Note: the PDK is modified. The flow below ran on IHP SG13G2 with a modified .lib file, in which the cells' delays, pin capacitances and power were randomly rescaled. The results are therefore not those of the original IHP SG13G2. The other PDK files (.lef, .gds, wire RC) are unchanged.

===== src/rtl/burst_sp_memory.sv =====
// burst_sp_memory: single-port synchronous RAM with a command-driven burst engine.
// One command (direction, start address, beat count) moves that many beats over
// valid/ready streams, with wrap-around address increment. Read data passes through
// a 2-entry skid buffer so the consumer can stall without losing beats.
// Optional feature macro: BURST_MEM_PARITY_EN (adds an even-parity bit per word
// and reports mismatches on o_rd_err).
module burst_sp_memory #(
  parameter int DATA_WIDTH = 8,
  parameter int ADDR_WIDTH = 8,
  parameter int LEN_WIDTH  = 8
) (
  input  logic                  i_clk,
  input  logic                  i_rst_n,
  input  logic                  i_cmd_valid,
  output logic                  o_cmd_ready,
  input  logic                  i_cmd_write,
  input  logic [ADDR_WIDTH-1:0] i_cmd_addr,
  input  logic [LEN_WIDTH-1:0]  i_cmd_len,
  input  logic                  i_wr_valid,
  output logic                  o_wr_ready,
  input  logic [DATA_WIDTH-1:0] i_wr_data,
  output logic                  o_rd_valid,
  input  logic                  i_rd_ready,
  output logic [DATA_WIDTH-1:0] o_rd_data,
  output logic                  o_rd_last,
  output logic                  o_rd_err,
  output logic                  o_busy,
  output logic                  o_done
);

`ifdef BURST_MEM_PARITY_EN
  localparam int MW = DATA_WIDTH + 1;
`else
  localparam int MW = DATA_WIDTH;
`endif
  localparam int DEPTH = 1 << ADDR_WIDTH;

  typedef enum logic [1:0] {IDLE, WRITE, READ, DONE} state_e;

  state_e                state_q, state_d;
  logic [ADDR_WIDTH-1:0] addr_q, addr_d;
  logic [LEN_WIDTH-1:0]  iss_rem_q, iss_rem_d;   // reads still to issue / writes still to accept
  logic [LEN_WIDTH-1:0]  beat_rem_q, beat_rem_d; // read beats still to hand to the consumer

  logic [MW-1:0]         mem_q [DEPTH];
  logic [MW-1:0]         rdata_q;
  logic [MW-1:0]         wr_word;
  logic                  inflight_q;

  logic [DATA_WIDTH-1:0] buf_data_q [2];
  logic [1:0]            buf_err_q;
  logic                  wr_ptr_q, rd_ptr_q;
  logic [1:0]            cnt_q, cnt_d;

  logic                  cmd_hs, wr_hs, rd_pop, issue, push, push_err;
  logic [2:0]            occ;

`ifdef BURST_MEM_PARITY_EN
  assign wr_word  = {^i_wr_data, i_wr_data};
  // Stored bit is even parity of the data, so the XOR of the whole word is 0 when intact.
  assign push_err = ^rdata_q;
`else
  assign wr_word  = i_wr_data;
  assign push_err = 1'b0;
`endif

  assign cmd_hs = (state_q == IDLE) && i_cmd_valid;
  assign wr_hs  = (state_q == WRITE) && i_wr_valid;
  assign rd_pop = (state_q == READ) && (cnt_q != 2'd0) && i_rd_ready;
  assign push   = inflight_q;
  // Occupancy the buffer would have if nothing new were issued: the issue guard
  // keeps buffered plus in-flight beats at most 2, so the skid buffer never overflows.
  assign occ    = 3'(cnt_q) + 3'(inflight_q) - 3'(rd_pop);
  assign issue  = (state_q == READ) && (iss_rem_q != '0) && (occ < 3'd2);
  assign cnt_d  = cnt_q + 2'(push) - 2'(rd_pop);

  assign o_cmd_ready = (state_q == IDLE);
  assign o_wr_ready  = (state_q == WRITE);
  assign o_rd_valid  = (state_q == READ) && (cnt_q != 2'd0);
  assign o_rd_data   = buf_data_q[rd_ptr_q];
  assign o_rd_last   = o_rd_valid && (beat_rem_q == LEN_WIDTH'(1));
  assign o_rd_err    = o_rd_valid && buf_err_q[rd_ptr_q];
  assign o_busy      = (state_q != IDLE);
  assign o_done      = (state_q == DONE);

  // Next-state and counter update for the burst FSM.
  always_comb begin
    state_d    = state_q;
    addr_d     = addr_q;
    iss_rem_d  = iss_rem_q;
    beat_rem_d = beat_rem_q;
    case (state_q)
      IDLE: begin
        if (cmd_hs) begin
          addr_d     = i_cmd_addr;
          iss_rem_d  = i_cmd_len;
          beat_rem_d = i_cmd_len;
          if (i_cmd_len == '0) state_d = DONE;
          else if (i_cmd_write) state_d = WRITE;
          else state_d = READ;
        end
      end
      WRITE: begin
        if (wr_hs) begin
          addr_d    = addr_q + ADDR_WIDTH'(1);
          iss_rem_d = iss_rem_q - LEN_WIDTH'(1);
          if (iss_rem_q == LEN_WIDTH'(1)) state_d = DONE;
        end
      end
      READ: begin
        if (issue) begin
          addr_d    = addr_q + ADDR_WIDTH'(1);
          iss_rem_d = iss_rem_q - LEN_WIDTH'(1);
        end
        if (rd_pop) begin
          beat_rem_d = beat_rem_q - LEN_WIDTH'(1);
          if (beat_rem_q == LEN_WIDTH'(1)) state_d = DONE;
        end
      end
      DONE:    state_d = IDLE;
      default: state_d = IDLE;
    endcase
  end

  // FSM state and burst counters.
  always_ff @(posedge i_clk or negedge i_rst_n) begin
    if (!i_rst_n) begin
      state_q    <= IDLE;
      addr_q     <= '0;
      iss_rem_q  <= '0;
      beat_rem_q <= '0;
    end else begin
      state_q    <= state_d;
      addr_q     <= addr_d;
      iss_rem_q  <= iss_rem_d;
      beat_rem_q <= beat_rem_d;
    end
  end

  // Storage array: not reset, so contents survive i_rst_n.
  always_ff @(posedge i_clk) begin
    if (wr_hs) mem_q[addr_q] <= wr_word;
    if (issue) rdata_q <= mem_q[addr_q];
  end

  // Read pipeline tracking and 2-entry skid buffer.
  always_ff @(posedge i_clk or negedge i_rst_n) begin
    if (!i_rst_n) begin
      inflight_q    <= 1'b0;
      cnt_q         <= '0;
      wr_ptr_q      <= 1'b0;
      rd_ptr_q      <= 1'b0;
      buf_data_q[0] <= '0;
      buf_data_q[1] <= '0;
      buf_err_q     <= '0;
    end else begin
      inflight_q <= issue;
      cnt_q      <= cnt_d;
      if (push) begin
        buf_data_q[wr_ptr_q] <= rdata_q[DATA_WIDTH-1:0];
        buf_err_q[wr_ptr_q]  <= push_err;
        wr_ptr_q             <= ~wr_ptr_q;
      end
      if (rd_pop) rd_ptr_q <= ~rd_ptr_q;
    end
  end

endmodule


===== config.mk =====
export PLATFORM = ihp-sg13g2
export DESIGN_NAME = burst_sp_memory
export DESIGN_NICKNAME = d
export VERILOG_FILES = /design/src/rtl/burst_sp_memory.sv
export SDC_FILE = /design/constraint.sdc
export NUM_CORES = 2
export LEC_CHECK = 0
export ABC_CLOCK_PERIOD_IN_PS = 2200
export BUFFER_PORTS_ARGS = -buffer_cell sg13g2_buf_4
export CAP_MARGIN = 20
export CORE_ASPECT_RATIO = 1.1
export CORE_MARGIN = 20
export CORE_UTILIZATION = 65
export DETAILED_ROUTE_END_ITERATION = 6
export LIB_FILES = /design/modified/sg13g2_stdcell_typ_1p20V_25C.lib
export PLACE_DENSITY = 0.92
export SYNTH_ARGS = -nofsm -noshare
export SYNTH_HDL_FRONTEND = slang
export SYNTH_SLANG_ARGS = --single-unit

===== constraint.sdc =====
create_clock -name i_clk -period 2.2 [get_ports i_clk]
set_input_delay 0.33 -clock i_clk [delete_from_list [all_inputs] [get_ports i_clk]]
set_output_delay 0.33 -clock i_clk [all_outputs]
set_load 0.01 [all_outputs]

===== ihp-sg13g2_excerpts/config.mk =====
# Excerpt of ihp-sg13g2/config.mk
# The design's config.mk overrides what is set with ?=.
export DONT_USE_CELLS += \
sg13g2_lgcp_1 \
sg13g2_sighold \
sg13g2_slgcp_1 \
sg13g2_dfrbp_2
export MIN_ROUTING_LAYER    ?= Metal2
export MAX_ROUTING_LAYER    ?= Metal5

===== ihp-sg13g2_excerpts/tech.lef =====
# Excerpt of ihp-sg13g2/lef/sg13g2_tech.lef
LAYER Metal1
  TYPE ROUTING ;
  DIRECTION HORIZONTAL ;
  PITCH 0.42 ;
  WIDTH 0.16 ;
END Metal1
LAYER Metal2
  TYPE ROUTING ;
  DIRECTION VERTICAL ;
  PITCH 0.48 ;
  WIDTH 0.20 ;
END Metal2
LAYER Metal3
  TYPE ROUTING ;
  DIRECTION HORIZONTAL ;
  PITCH 0.42 ;
  WIDTH 0.20 ;
END Metal3
LAYER Metal4
  TYPE ROUTING ;
  DIRECTION VERTICAL ;
  PITCH 0.48 ;
  WIDTH 0.20 ;
END Metal4
LAYER Metal5
  TYPE ROUTING ;
  DIRECTION HORIZONTAL ;
  PITCH 0.42 ;
  WIDTH 0.20 ;
END Metal5
# Excerpt of ihp-sg13g2/lef/sg13g2_stdcell.lef
SITE CoreSite
  CLASS CORE ;
  SIZE 0.48 BY 3.78 ;
END CoreSite

===== ihp-sg13g2_excerpts/setRC.tcl =====
# Excerpt of ihp-sg13g2/setRC.tcl
# kohm/um and pF/um, for estimates until the routed wires are extracted.
set_layer_rc -layer Metal2 -resistance 2.53519E-03 -capacitance 1.69121E-04
set_layer_rc -layer Metal3 -resistance 1.54329E-03 -capacitance 1.82832E-04
set_layer_rc -layer Metal4 -resistance 6.31424E-04 -capacitance 1.66454E-04
set_layer_rc -layer Metal5 -resistance 6.84051E-04 -capacitance 8.57431E-05
set_wire_rc -signal -resistance 2.07259E-03 -capacitance 1.73072E-04
set_wire_rc -clock -resistance 2.48603E-03 -capacitance 1.44812E-04

===== ihp-sg13g2_excerpts/modified/cells.lib =====
/* modified .lib (not the original values) */
/* Excerpt of the modified library that the flow read. It holds, for a selection of cell families,
   the type with the most instances after synthesis. Some cells of the worst setup path after
   synthesis are included. Some of that path's arcs have their delay table, with only the index
   points near the path's slews and loads. Where several tables fit an arc's edges, the slowest sets
   its delay; tables that set no delay on this path are left out. The other tables are samples, cut
   to their first index points. Everything else is left out. */
/* /design/modified/sg13g2_stdcell_typ_1p20V_25C.lib (modified) */
library (sg13g2_stdcell_typ_1p20V_25C) {
  delay_model : table_lookup;
  capacitive_load_unit (1,pf);
  leakage_power_unit : "1pW";
  time_unit : "1ns";
  voltage_unit : "1V";
  nom_voltage : 1.2;
  power_lut_template (POWER_7x7ds1) {
    variable_1 : input_transition_time;
    variable_2 : total_output_net_capacitance;
  }
  lu_table_template (TIMING_DELAY_7x7ds1) {
    variable_1 : input_net_transition;
    variable_2 : total_output_net_capacitance;
  }
  power_lut_template (passive_POWER_7x1ds1) {
    variable_1 : input_transition_time;
  }
  cell (sg13g2_a22oi_1) {
    area : 10.8486;
    cell_leakage_power : 208.298;
    pin (Y) {
      direction : "output";
      function : "!((A1*A2)+(B1*B2))";
      timing () {
        related_pin : "B1";
        timing_sense : negative_unate;
        timing_type : combinational;
        when : "(A1 * !A2)";
        cell_fall (TIMING_DELAY_7x7ds1) {
          index_1 ("0.0186, 0.0966, 0.174");
          index_2 ("0.001, 0.0234, 0.039");
          values ( \
            "0.0428256, 0.14445, 0.214122", \
            "0.0709306, 0.185055, 0.255539", \
            "0.0880171, 0.219478, 0.293251" \
          );
        }
      }
    }
    pin (A1) {
      direction : "input";
      capacitance : 0.00381744;
    }
    pin (A2) {
      direction : "input";
      capacitance : 0.0038077;
    }
    pin (B1) {
      direction : "input";
      capacitance : 0.00373658;
    }
    pin (B2) {
      direction : "input";
      capacitance : 0.00370893;
    }
  }
  cell (sg13g2_and2_1) {
    area : 9.072;
    cell_leakage_power : 236.689;
    pin (X) {
      direction : "output";
      function : "(A*B)";
      timing () {
        related_pin : "A";
        timing_sense : positive_unate;
        timing_type : combinational;
        cell_rise (TIMING_DELAY_7x7ds1) {
          index_1 ("0.0186, 0.0966, 0.174");
          index_2 ("0.001, 0.0234, 0.039");
          values ( \
            "0.0497231, 0.101311, 0.134089", \
            "0.0738654, 0.126184, 0.158904", \
            "0.0897082, 0.142646, 0.175536" \
          );
        }
      }
    }
    pin (A) {
      direction : "input";
      capacitance : 0.00340703;
    }
    pin (B) {
      direction : "input";
      capacitance : 0.0033984;
    }
  }
  cell (sg13g2_buf_16) {
    area : 45.36;
    pin (X) {
      direction : "output";
      function : "A";
      timing () {
        related_pin : "A";
        timing_sense : positive_unate;
        timing_type : combinational;
        cell_rise (TIMING_DELAY_7x7ds1) {
          index_1 ("0.0186, 0.0966");
          index_2 ("0.001, 0.3744");
          values ( \
            "0.057089, 0.132541", \
            "0.0954822, 0.172152" \
          );
        }
      }
    }
    pin (A) {
      direction : "input";
      capacitance : 0.0179024;
    }
  }
  cell (sg13g2_buf_4) {
    area : 14.5152;
    cell_leakage_power : 570.128;
    pin (X) {
      direction : "output";
      function : "A";
      internal_power () {
        related_pin : "A";
        rise_power (POWER_7x7ds1) {
          index_1 ("0.0186, 0.0966, 0.174");
          index_2 ("0.001, 0.0936");
          values ( \
            "0.0200911, 0.0220746", \
            "0.0197968, 0.0211801", \
            "0.0201059, 0.0208972" \
          );
        }
      }
    }
    pin (A) {
      direction : "input";
      capacitance : 0.00388726;
    }
  }
  cell (sg13g2_dfrbpq_1) {
    area : 48.9888;
    cell_leakage_power : 668.776;
    pin (Q) {
      direction : "output";
      function : "IQ";
      timing () {
        related_pin : "CLK";
        timing_sense : non_unate;
        timing_type : rising_edge;
        cell_rise (TIMING_DELAY_7x7ds1) {
          index_1 ("0.0186, 0.0966, 0.174");
          index_2 ("0.001, 0.0234");
          values ( \
            "0.126613, 0.17946", \
            "0.157045, 0.210359", \
            "0.177837, 0.231053" \
          );
        }
      }
    }
    pin (CLK) {
      direction : "input";
      capacitance : 0.00329592;
      internal_power () {
        rise_power (passive_POWER_7x1ds1) {
          index_1 ("0.0186, 0.0966");
          values ( \
            "0.0129248, 0.0124728" \
          );
        }
      }
    }
    pin (D) {
      direction : "input";
      capacitance : 0.00168935;
    }
    pin (RESET_B) {
      direction : "input";
      capacitance : 0.00605313;
    }
    ff (IQ,IQN) {
      clear : "RESET_B'";
      clocked_on : "CLK";
      next_state : "D";
    }
  }
  cell (sg13g2_inv_1) {
    area : 5.4432;
    cell_leakage_power : 114.036;
    pin (Y) {
      direction : "output";
      function : "!(A)";
      timing () {
        related_pin : "A";
        timing_sense : negative_unate;
        timing_type : combinational;
        cell_rise (TIMING_DELAY_7x7ds1) {
          index_1 ("0.0186, 0.0966");
          index_2 ("0.001, 0.0234, 0.039");
          values ( \
            "0.0248833, 0.102725, 0.155046", \
            "0.0481984, 0.154129, 0.208534" \
          );
        }
      }
    }
    pin (A) {
      direction : "input";
      capacitance : 0.0041578;
    }
  }
  cell (sg13g2_mux2_1) {
    area : 18.144;
    cell_leakage_power : 411.386;
    pin (X) {
      direction : "output";
      function : "(!S*A0)+(S*A1)";
      timing () {
        related_pin : "A1";
        timing_sense : positive_unate;
        timing_type : combinational;
        cell_fall (TIMING_DELAY_7x7ds1) {
          index_1 ("0.0186, 0.0966");
          index_2 ("0.001, 0.0234");
          values ( \
            "0.0969935, 0.171768", \
            "0.128675, 0.204437" \
          );
        }
      }
      internal_power () {
        related_pin : "S";
        rise_power (POWER_7x7ds1) {
          index_1 ("0.0186, 0.0966");
          index_2 ("0.001, 0.0234, 0.039");
          values ( \
            "0.00698911, 0.00728217, 0.00730335", \
            "0.00691878, 0.00719698, 0.00724195" \
          );
        }
      }
    }
    pin (A0) {
      direction : "input";
      capacitance : 0.00350349;
    }
    pin (A1) {
      direction : "input";
      capacitance : 0.00363461;
    }
    pin (S) {
      direction : "input";
      capacitance : 0.00636339;
    }
  }
  cell (sg13g2_nand2_1) {
    area : 7.2576;
    cell_leakage_power : 86.9328;
    pin (Y) {
      direction : "output";
      function : "!(A*B)";
    }
    pin (A) {
      direction : "input";
      capacitance : 0.00352083;
    }
    pin (B) {
      direction : "input";
      capacitance : 0.00363331;
    }
  }
  cell (sg13g2_nand3_1) {
    area : 9.072;
    pin (Y) {
      direction : "output";
      function : "!(A*B*C)";
      timing () {
        related_pin : "B";
        timing_sense : negative_unate;
        timing_type : combinational;
        cell_rise (TIMING_DELAY_7x7ds1) {
          index_1 ("0.0186, 0.0966");
          index_2 ("0.001, 0.0234");
          values ( \
            "0.0215622, 0.0679596", \
            "0.0416443, 0.0995888" \
          );
        }
      }
    }
    pin (A) {
      direction : "input";
      capacitance : 0.00351332;
    }
    pin (B) {
      direction : "input";
      capacitance : 0.00367158;
    }
    pin (C) {
      direction : "input";
      capacitance : 0.00363459;
    }
  }
  cell (sg13g2_nor2_1) {
    area : 7.2576;
    cell_leakage_power : 152.579;
    pin (Y) {
      direction : "output";
      function : "!(A+B)";
    }
    pin (A) {
      direction : "input";
      capacitance : 0.00425695;
    }
    pin (B) {
      direction : "input";
      capacitance : 0.00408668;
    }
  }
  cell (sg13g2_nor4_2) {
    area : 21.7728;
    pin (Y) {
      direction : "output";
      function : "!(A+B+C+D)";
      timing () {
        related_pin : "B";
        timing_sense : negative_unate;
        timing_type : combinational;
        cell_rise (TIMING_DELAY_7x7ds1) {
          index_1 ("0.0186, 0.0966, 0.174");
          index_2 ("0.001, 0.0468, 0.078");
          values ( \
            "0.0883137, 0.316403, 0.46955", \
            "0.109371, 0.338564, 0.492017", \
            "0.123076, 0.356188, 0.509965" \
          );
        }
      }
    }
    pin (A) {
      direction : "input";
      capacitance : 0.00806243;
    }
    pin (B) {
      direction : "input";
      capacitance : 0.00800402;
    }
    pin (C) {
      direction : "input";
      capacitance : 0.00794088;
    }
    pin (D) {
      direction : "input";
      capacitance : 0.00774756;
    }
  }
  cell (sg13g2_o21ai_1) {
    area : 9.072;
    cell_leakage_power : 144.37;
    pin (Y) {
      direction : "output";
      function : "!((A1+A2)*B1)";
      timing () {
        related_pin : "A1";
        timing_sense : negative_unate;
        timing_type : combinational;
        cell_rise (TIMING_DELAY_7x7ds1) {
          index_1 ("0.0186, 0.0966, 0.174");
          index_2 ("0.001, 0.0234, 0.039");
          values ( \
            "0.0634994, 0.212446, 0.314435", \
            "0.0905809, 0.24323, 0.345488", \
            "0.10819, 0.269577, 0.372209" \
          );
        }
      }
    }
    pin (A1) {
      direction : "input";
      capacitance : 0.00354013;
    }
    pin (A2) {
      direction : "input";
      capacitance : 0.00350763;
    }
    pin (B1) {
      direction : "input";
      capacitance : 0.00337011;
    }
  }
  cell (sg13g2_or2_1) {
    area : 9.072;
    cell_leakage_power : 191.875;
    pin (X) {
      direction : "output";
      function : "(A+B)";
    }
    pin (A) {
      direction : "input";
      capacitance : 0.00325875;
    }
    pin (B) {
      direction : "input";
      capacitance : 0.0030322;
    }
  }
  cell (sg13g2_or4_1) {
    area : 14.5152;
    pin (X) {
      direction : "output";
      function : "(A+B+C+D)";
      timing () {
        related_pin : "A";
        timing_sense : positive_unate;
        timing_type : combinational;
        cell_fall (TIMING_DELAY_7x7ds1) {
          index_1 ("0.0186, 0.0966");
          index_2 ("0.001, 0.0234");
          values ( \
            "0.234769, 0.344348", \
            "0.267763, 0.377315" \
          );
        }
      }
    }
    pin (A) {
      direction : "input";
      capacitance : 0.00341596;
    }
    pin (B) {
      direction : "input";
      capacitance : 0.00329624;
    }
    pin (C) {
      direction : "input";
      capacitance : 0.00325299;
    }
    pin (D) {
      direction : "input";
      capacitance : 0.00314462;
    }
  }
  cell (sg13g2_tiehi) {
    area : 7.2576;
    cell_leakage_power : 78.9699;
    pin (L_HI) {
      direction : "output";
      function : "1";
    }
  }
  cell (sg13g2_xnor2_1) {
    area : 14.5152;
    cell_leakage_power : 212.296;
    pin (Y) {
      direction : "output";
      function : "!(A^B)";
      timing () {
        related_pin : "A";
        timing_sense : non_unate;
        timing_type : combinational;
        cell_rise (TIMING_DELAY_7x7ds1) {
          index_1 ("0.0186, 0.0966, 0.174");
          index_2 ("0.001, 0.0234, 0.039");
          values ( \
            "0.0549401, 0.188279, 0.27911", \
            "0.0827572, 0.220769, 0.311968", \
            "0.100038, 0.248831, 0.340817" \
          );
        }
      }
    }
    pin (A) {
      direction : "input";
      capacitance : 0.00792672;
    }
    pin (B) {
      direction : "input";
      capacitance : 0.00717452;
    }
  }
}

(results with the modified .lib)
=== Word level (Yosys, flattened, before mapping) ===
Memories as Yosys holds them, arrays and structs flattened. A register that Yosys moved wholly into a read port is not among the register bits.
Index checks and enable logic that the tools add are counted.

* RAM bits: 2048
* Memories kept: 1
* Output and inout bits: 15
* Flip-flop bits (word level): 49

* Reductions and logical operators: 20
* Bitwise operators: 6
* Add/subtract/negate cells: 7
* Order comparisons: 7
* Eq/ne operators: 11
* Multiplexer cells: 30

{| class="wikitable"
|+ Memories
! memory !! words !! width !! rd ports !! clocked after Yosys merged registers in !! write ports !! RTL line !! RTL
|-
| mem_q || 256 || 8 || 1 || 1 || 1 || 45 || <nowiki>logic [MW-1:0] mem_q [DEPTH];</nowiki>
|}

{| class="wikitable"
|+ Operators with widths
! operator !! number
|-
| $mux 8 || 11
|-
| $pmux 8 s3 || 2
|-
| $bwmux 16 || 1
|-
| $eq 8x1->1 const B || 2
|-
| $pmux 8 s2 || 1
|-
| $sub 8x1->8 const B || 2
|-
| $mux 2 || 7
|-
| $logic_and 1x1->1 || 10
|-
| $add 8x1->8 const B || 1
|-
| $demux 8 s1 || 1
|-
| $logic_not 8->1 || 1
|-
| $ne 2x1->1 const B || 4
|-
| $pmux 2 s4 || 1
|-
| $reduce_bool 8->1 || 1
|-
| $reduce_bool 2->1 || 3
|-
| $mux 1 || 5
|-
| $reduce_and 5->1 || 1
|-
| $eq 2x2->1 const B || 2
|-
| $ge 2x2->1 const B || 2
|-
| $lt 1x2->1 const B || 2
|-
| $ne 2x2->1 const B || 2
|-
| $not 1->2 || 2
|-
| $reduce_and 4->1 || 1
|-
| $add 2x1->3 || 1
|-
| other kinds (14) || 15
|}

=== Longest topological paths before layout ===
* Depth after elaboration: 8
* Gate-level depth with buffers: 12

=== Least setup slack after synthesis ===
No wires, ideal clock.

* Path kind: register to register
* Start: register addr_q[1]
* End: register rdata_q[4], read port of mem_q
* Arrival time: 1353 ps
* Library setup time: 103 ps
* Buffers on the path: 3
* Required time: 2097 ps
* Cell stages (with the launch flop): 11
* Slack: 744 ps
* Cell sequence: dfrbpq_1 -> buf_16 -> buf_16 -> buf_16 -> mux4_1 -> mux2_1 -> nand3_1 -> nand4_1 -> or4_1 -> nor4_2 -> a22oi_1

{| class="wikitable"
|+ RTL lines
! what !! RTL line !! RTL
|-
| from (decl) || 41 || <nowiki>logic [ADDR_WIDTH-1:0] addr_q, addr_d;</nowiki>
|-
| from (signal assigned) || 134 || <nowiki>addr_q <= addr_d;</nowiki>
|-
| to (decl) || 46 || <nowiki>logic [MW-1:0] rdata_q;</nowiki>
|}

=== Use of the excerpt's cells after synthesis ===
{| class="wikitable"
|+ Instances and area
! cell type !! number !! area (µm²)
|-
| mux2_1 || 2120 || 38465.3
|-
| dfrbpq_1 || 2105 || 103121.4
|-
| buf_4 || 300 || 4354.6
|-
| nand2_1 || 234 || 1698.3
|-
| a22oi_1 || 127 || 1377.8
|-
| o21ai_1 || 86 || 780.2
|-
| nand3_1 || 73 || 662.3
|-
| nor2_1 || 67 || 486.3
|-
| and2_1 || 39 || 353.8
|-
| inv_1 || 26 || 141.5
|-
| buf_16 || 25 || 1134.0
|-
| or2_1 || 14 || 127.0
|-
| nor4_2 || 4 || 87.1
|-
| or4_1 || 4 || 58.1
|-
| xnor2_1 || 3 || 43.5
|-
| tiehi || 1 || 7.3
|-
| other types (25) || 1312 || 30115.4
|-
| total || 6540 || 183013.7
|}

=== Cell delays on the worst setup path before layout ===
No wires, ideal clock.

* Path kind: register to register
* Clock arrival at the launching flip-flop: 0.0000 ns

{| class="wikitable"
|+ Arcs
! cell type !! pins !! transitions !! slew at the input (ns) !! fanout !! load capacitance (pF) !! cell delay (ns)
|-
| dfrbpq_1 || CLK -> Q || rise -> rise || 0.0000 || 1 || 0.0182 || 0.1599
|-
| buf_16 || A -> X || rise -> rise || 0.0674 || 4 || 0.0712 || 0.0954
|-
| buf_16 || A -> X || rise -> rise || 0.0342 || 7 || 0.1274 || 0.0904
|-
| buf_16 || A -> X || rise -> rise || 0.0467 || 9 || 0.1231 || 0.0957
|-
| mux4_1 || S0 -> X || rise -> fall || 0.0461 || 1 || 0.0036 || 0.2181
|-
| mux2_1 || A1 -> X || fall -> fall || 0.0403 || 1 || 0.0035 || 0.1143
|-
| nand3_1 || B -> Y || fall -> rise || 0.0372 || 1 || 0.0038 || 0.0326
|-
| nand4_1 || C -> Y || rise -> fall || 0.0283 || 1 || 0.0034 || 0.0741
|-
| or4_1 || A -> X || fall -> fall || 0.0564 || 1 || 0.0080 || 0.2851
|-
| nor4_2 || B -> Y || fall -> rise || 0.0733 || 1 || 0.0039 || 0.1176
|-
| a22oi_1 || B1 -> Y || rise -> fall || 0.0824 || 1 || 0.0017 || 0.0693
|}

* Arrival time: 1.3525 ns
* Required time: 2.0967 ns
* Slack: 0.7441 ns

(results with the modified .lib)
==> metrics.csv <==
metric,value,unit
status,finished with violations,
violations,"fanout limit, setup timing",
period_share,110,%
numCtsBuffers,345,
wl_metal2,238,mm
grt_pass1_vias,69700,
layout_setup_ws,-0.210,ns
ioPinCount,45,
critPathKind,reg -> reg,
htree_levels,6,
clock_latency,0.49,ns
min_to,mem_q[93][3]$_DFFE_PP_,
netlist_area,183000,µm²
ys.warnings.count,1,
row_count,146,
cp-end-kind,flop,
worst_hold_slack,0.148,ns
cts_tree,built,
avgSynthCellArea,28.0,µm²
finalClockSkew,0.0196,ns
min-delay-path-class,in -> reg,
synth_common_cells,"mux2_1 (2120), dfrbpq_1 (2105), mux4_1 (553), buf_4 (300), buf_1 (251)",
max-slew-margin-rel,75.4,%
timing.rr.start,addr_q[1]$_DFFE_PN0P_,
grt_pass1_wl,636,mm
instances_no_fill,9293,
clk_path_buf_depth,4,
chipWidth,546,µm
via_per_inst,8.03,
firstDrtPassIters,5,
layout-drive-gt1-share,10.9,%
dp_slack,-0.0687,ns
clk_transition_reported_paths,0.03,ns
die_h,597,µm
layout_min_cycle_time,2.41,ns
start_util,65.6,%
rsz0062_at_grt,true,
nFillCells,7973,
worstPathMaxFanout,8,
cp_data_arrival_time,2.75,ns
cts.sink_count,2105,
ys.flop_type,dfrbpq_1,
drv_cap,0,
root_buffer,buf_16,
dpl_cell_area,197000,µm²
synth_top_area_share,56.3,%
core_area,279000,µm²
diodes,0,
taps,0,
ant_nets,0,
holdPathStages,2,
dr.first_iter.drc_count,9307,
cellLeakagePower,8700,nW
dr_wl_metal4,78.9,mm
routabilityCongestion,0.551,
final_util,77.2,%
reg2reg_depth,11,
yosys-top-cells-area,"dfrbpq_1 (56%), mux2_1 (21%), mux4_1 (12%), buf_4 (2.4%), buf_8 (2.0%)",
routedWlPerCell,54.6,µm
synth_largest_area_cell,dfrbpq_1,
dp_cells,8877,
stdcell_area,215000,µm²
gr-total-overflow,0,
min_from,i_wr_data[3],
ys_seq_area_share,56.3,%
worstMarginPinSlew,0.618,ns
die_area,326000,µm²
nets,9299,
routed_wirelength,508,mm
reg2reg_to,rdata_q[5]$_DFFE_PP_,
finalSetupViolations,7,
r2r_slack,-0.21,ns
grt_usage,17.3,%
vias,74600,
hold_viol_final,0,
p_per_area,731,nW/µm²
ys_types,41,
tns,-0.315,ns
yosysMostFrequentCell,mux2_1,
area_growth,17.6,%
synth_cells,6540,
critPathLaunchType,flop,
antenna_found_initial,3,
ys_seq_elements,2105,
route.detailed.drc,0,
grt_max_degree,17,
fmax,0.415,GHz
drv_fanout,1,
max-vdd-ir-drop,0.0162,V
io_buffers,44,
finalMaxSlewViolations,0,
wl_metal3,187,mm
worstPathRequired,2.54,ns
power,157,mW
place_hpwl,283,mm
## layer usage
| metal | up-vias | GRT usage [%] | part of all wire [%] |
|---|---|---|---|
| Metal1 | 29700 | - | - |
| Metal2 | 37400 | 42.7 | 47 |
| Metal3 | 7158 | 24.1 | 37 |
| Metal4 | 375 | 4.18 | 16 |
| Metal5 | - | 0.176 | 0.75 |
## cell type report
type                    count  area [µm²]  area share, %
clock buffers             371       16800           7.80
inverters                  34         232          0.108
multi-input cells        3600       68300           31.7
flip-flops and latches   2105      103000           47.9
tie cells                2056       14900           6.93
repair buffers           1127       11900           5.53
## worst max-delay path, cell delays in order (launching register included)
cell,delay (ns)
dfrbpq_2,0.22
buf_16,0.12
buf_2,0.16
inv_4,0.12
buf_1,0.26
a21oi_1,0.22
a22oi_1,0.33
a22oi_1,0.15
and4_1,0.13
a22oi_1,0.13
a21oi_1,0.22
a221oi_1,0.20
## power by group
part           internal [mW]  switching, mW  total [mW]
Sequential              76.9           5.52        82.5
Clock                   27.5           14.1        41.6
Combinational           16.3           17.0        33.3
## sequential cells by signal (all words and copies together), names as in the netlist, 8 cells and up
register,count
beat_rem_q,8
iss_rem_q,8
buf_data_q,16
mem_q,2048
rdata_q,8
addr_q,8
## timing repair
action / CTS / global route
endpoints found under the setup margin: 15 / 817
hold buffers: 7 / 19
pin swaps: 2 / 18
setup buffers: 1 / 19
resized for setup: 5 / 112
endpoints found under the hold margin: 9 / 48
## cells in the final DEF, fill, tap and decap left out, types with 6 or more instances in the layout
| cell | instances |
|---|---|
| and2_1 | 37 |
| dlygate4sd3_1 | 26 |
| buf_1 | 582 |
| a221oi_1 | 19 |
| inv_1 | 26 |
| nor2b_1 | 15 |
| mux2_1 | 2117 |
| nor4_1 | 9 |
| dfrbpq_1 | 2103 |
| or2_1 | 13 |
| a22oi_1 | 127 |
| nor3_2 | 7 |
| nor3_1 | 29 |
| buf_2 | 254 |
| nor2_1 | 61 |
| nand2_2 | 57 |
| nand2b_1 | 38 |
| nor2_2 | 29 |
| a21oi_1 | 68 |
| nand4_1 | 14 |
| a21oi_2 | 6 |
| nand3_1 | 73 |
| and4_1 | 7 |
| mux4_1 | 553 |
| o21ai_1 | 86 |
| nand2_1 | 198 |
| buf_8 | 102 |
| tiehi | 2056 |
| buf_4 | 158 |
| buf_16 | 376 |
| nor2b_2 | 6 |
## logic make-up (layout without fill, tap and decap cells)
kind of cell	Yosys count	after routing	share of synthesized area, %
buffers and inverters	834	1532	6.44
multiplexers	2673	2673	32.5
XOR/XNOR	5	5	0.0397
flip-flops	2105	2105	56.3
AND/OR/NAND/NOR	611	611	2.90
other	1	2056	0.00397
AO/OA/AOI/OAI	311	311	1.74
## worst max path at each step
stage | endpoint | cells after the start | slack [ns] | startpoint
6_report | rdata_q[5]$_DFFE_PP_ | 11 | -0.21 | addr_q[1]$_DFFE_PN0P_
3_5_place_dp | rdata_q[0]$_DFFE_PP_ | 11 | -0.07 | addr_q[1]$_DFFE_PN0P_
3_3_place_gp | rdata_q[0]$_DFFE_PP_ | 9 | -0.07 | addr_q[1]$_DFFE_PN0P_
2_1_floorplan | rdata_q[4]$_DFFE_PP_ | 10 | 0.74 | addr_q[1]$_DFFE_PN0P_
5_1_grt | rdata_q[5]$_DFFE_PP_ | 11 | -0.16 | addr_q[1]$_DFFE_PN0P_
4_1_cts | rdata_q[0]$_DFFE_PP_ | 11 | 0.002 | addr_q[1]$_DFFE_PN0P_
(Power assumes the default switching activity.)
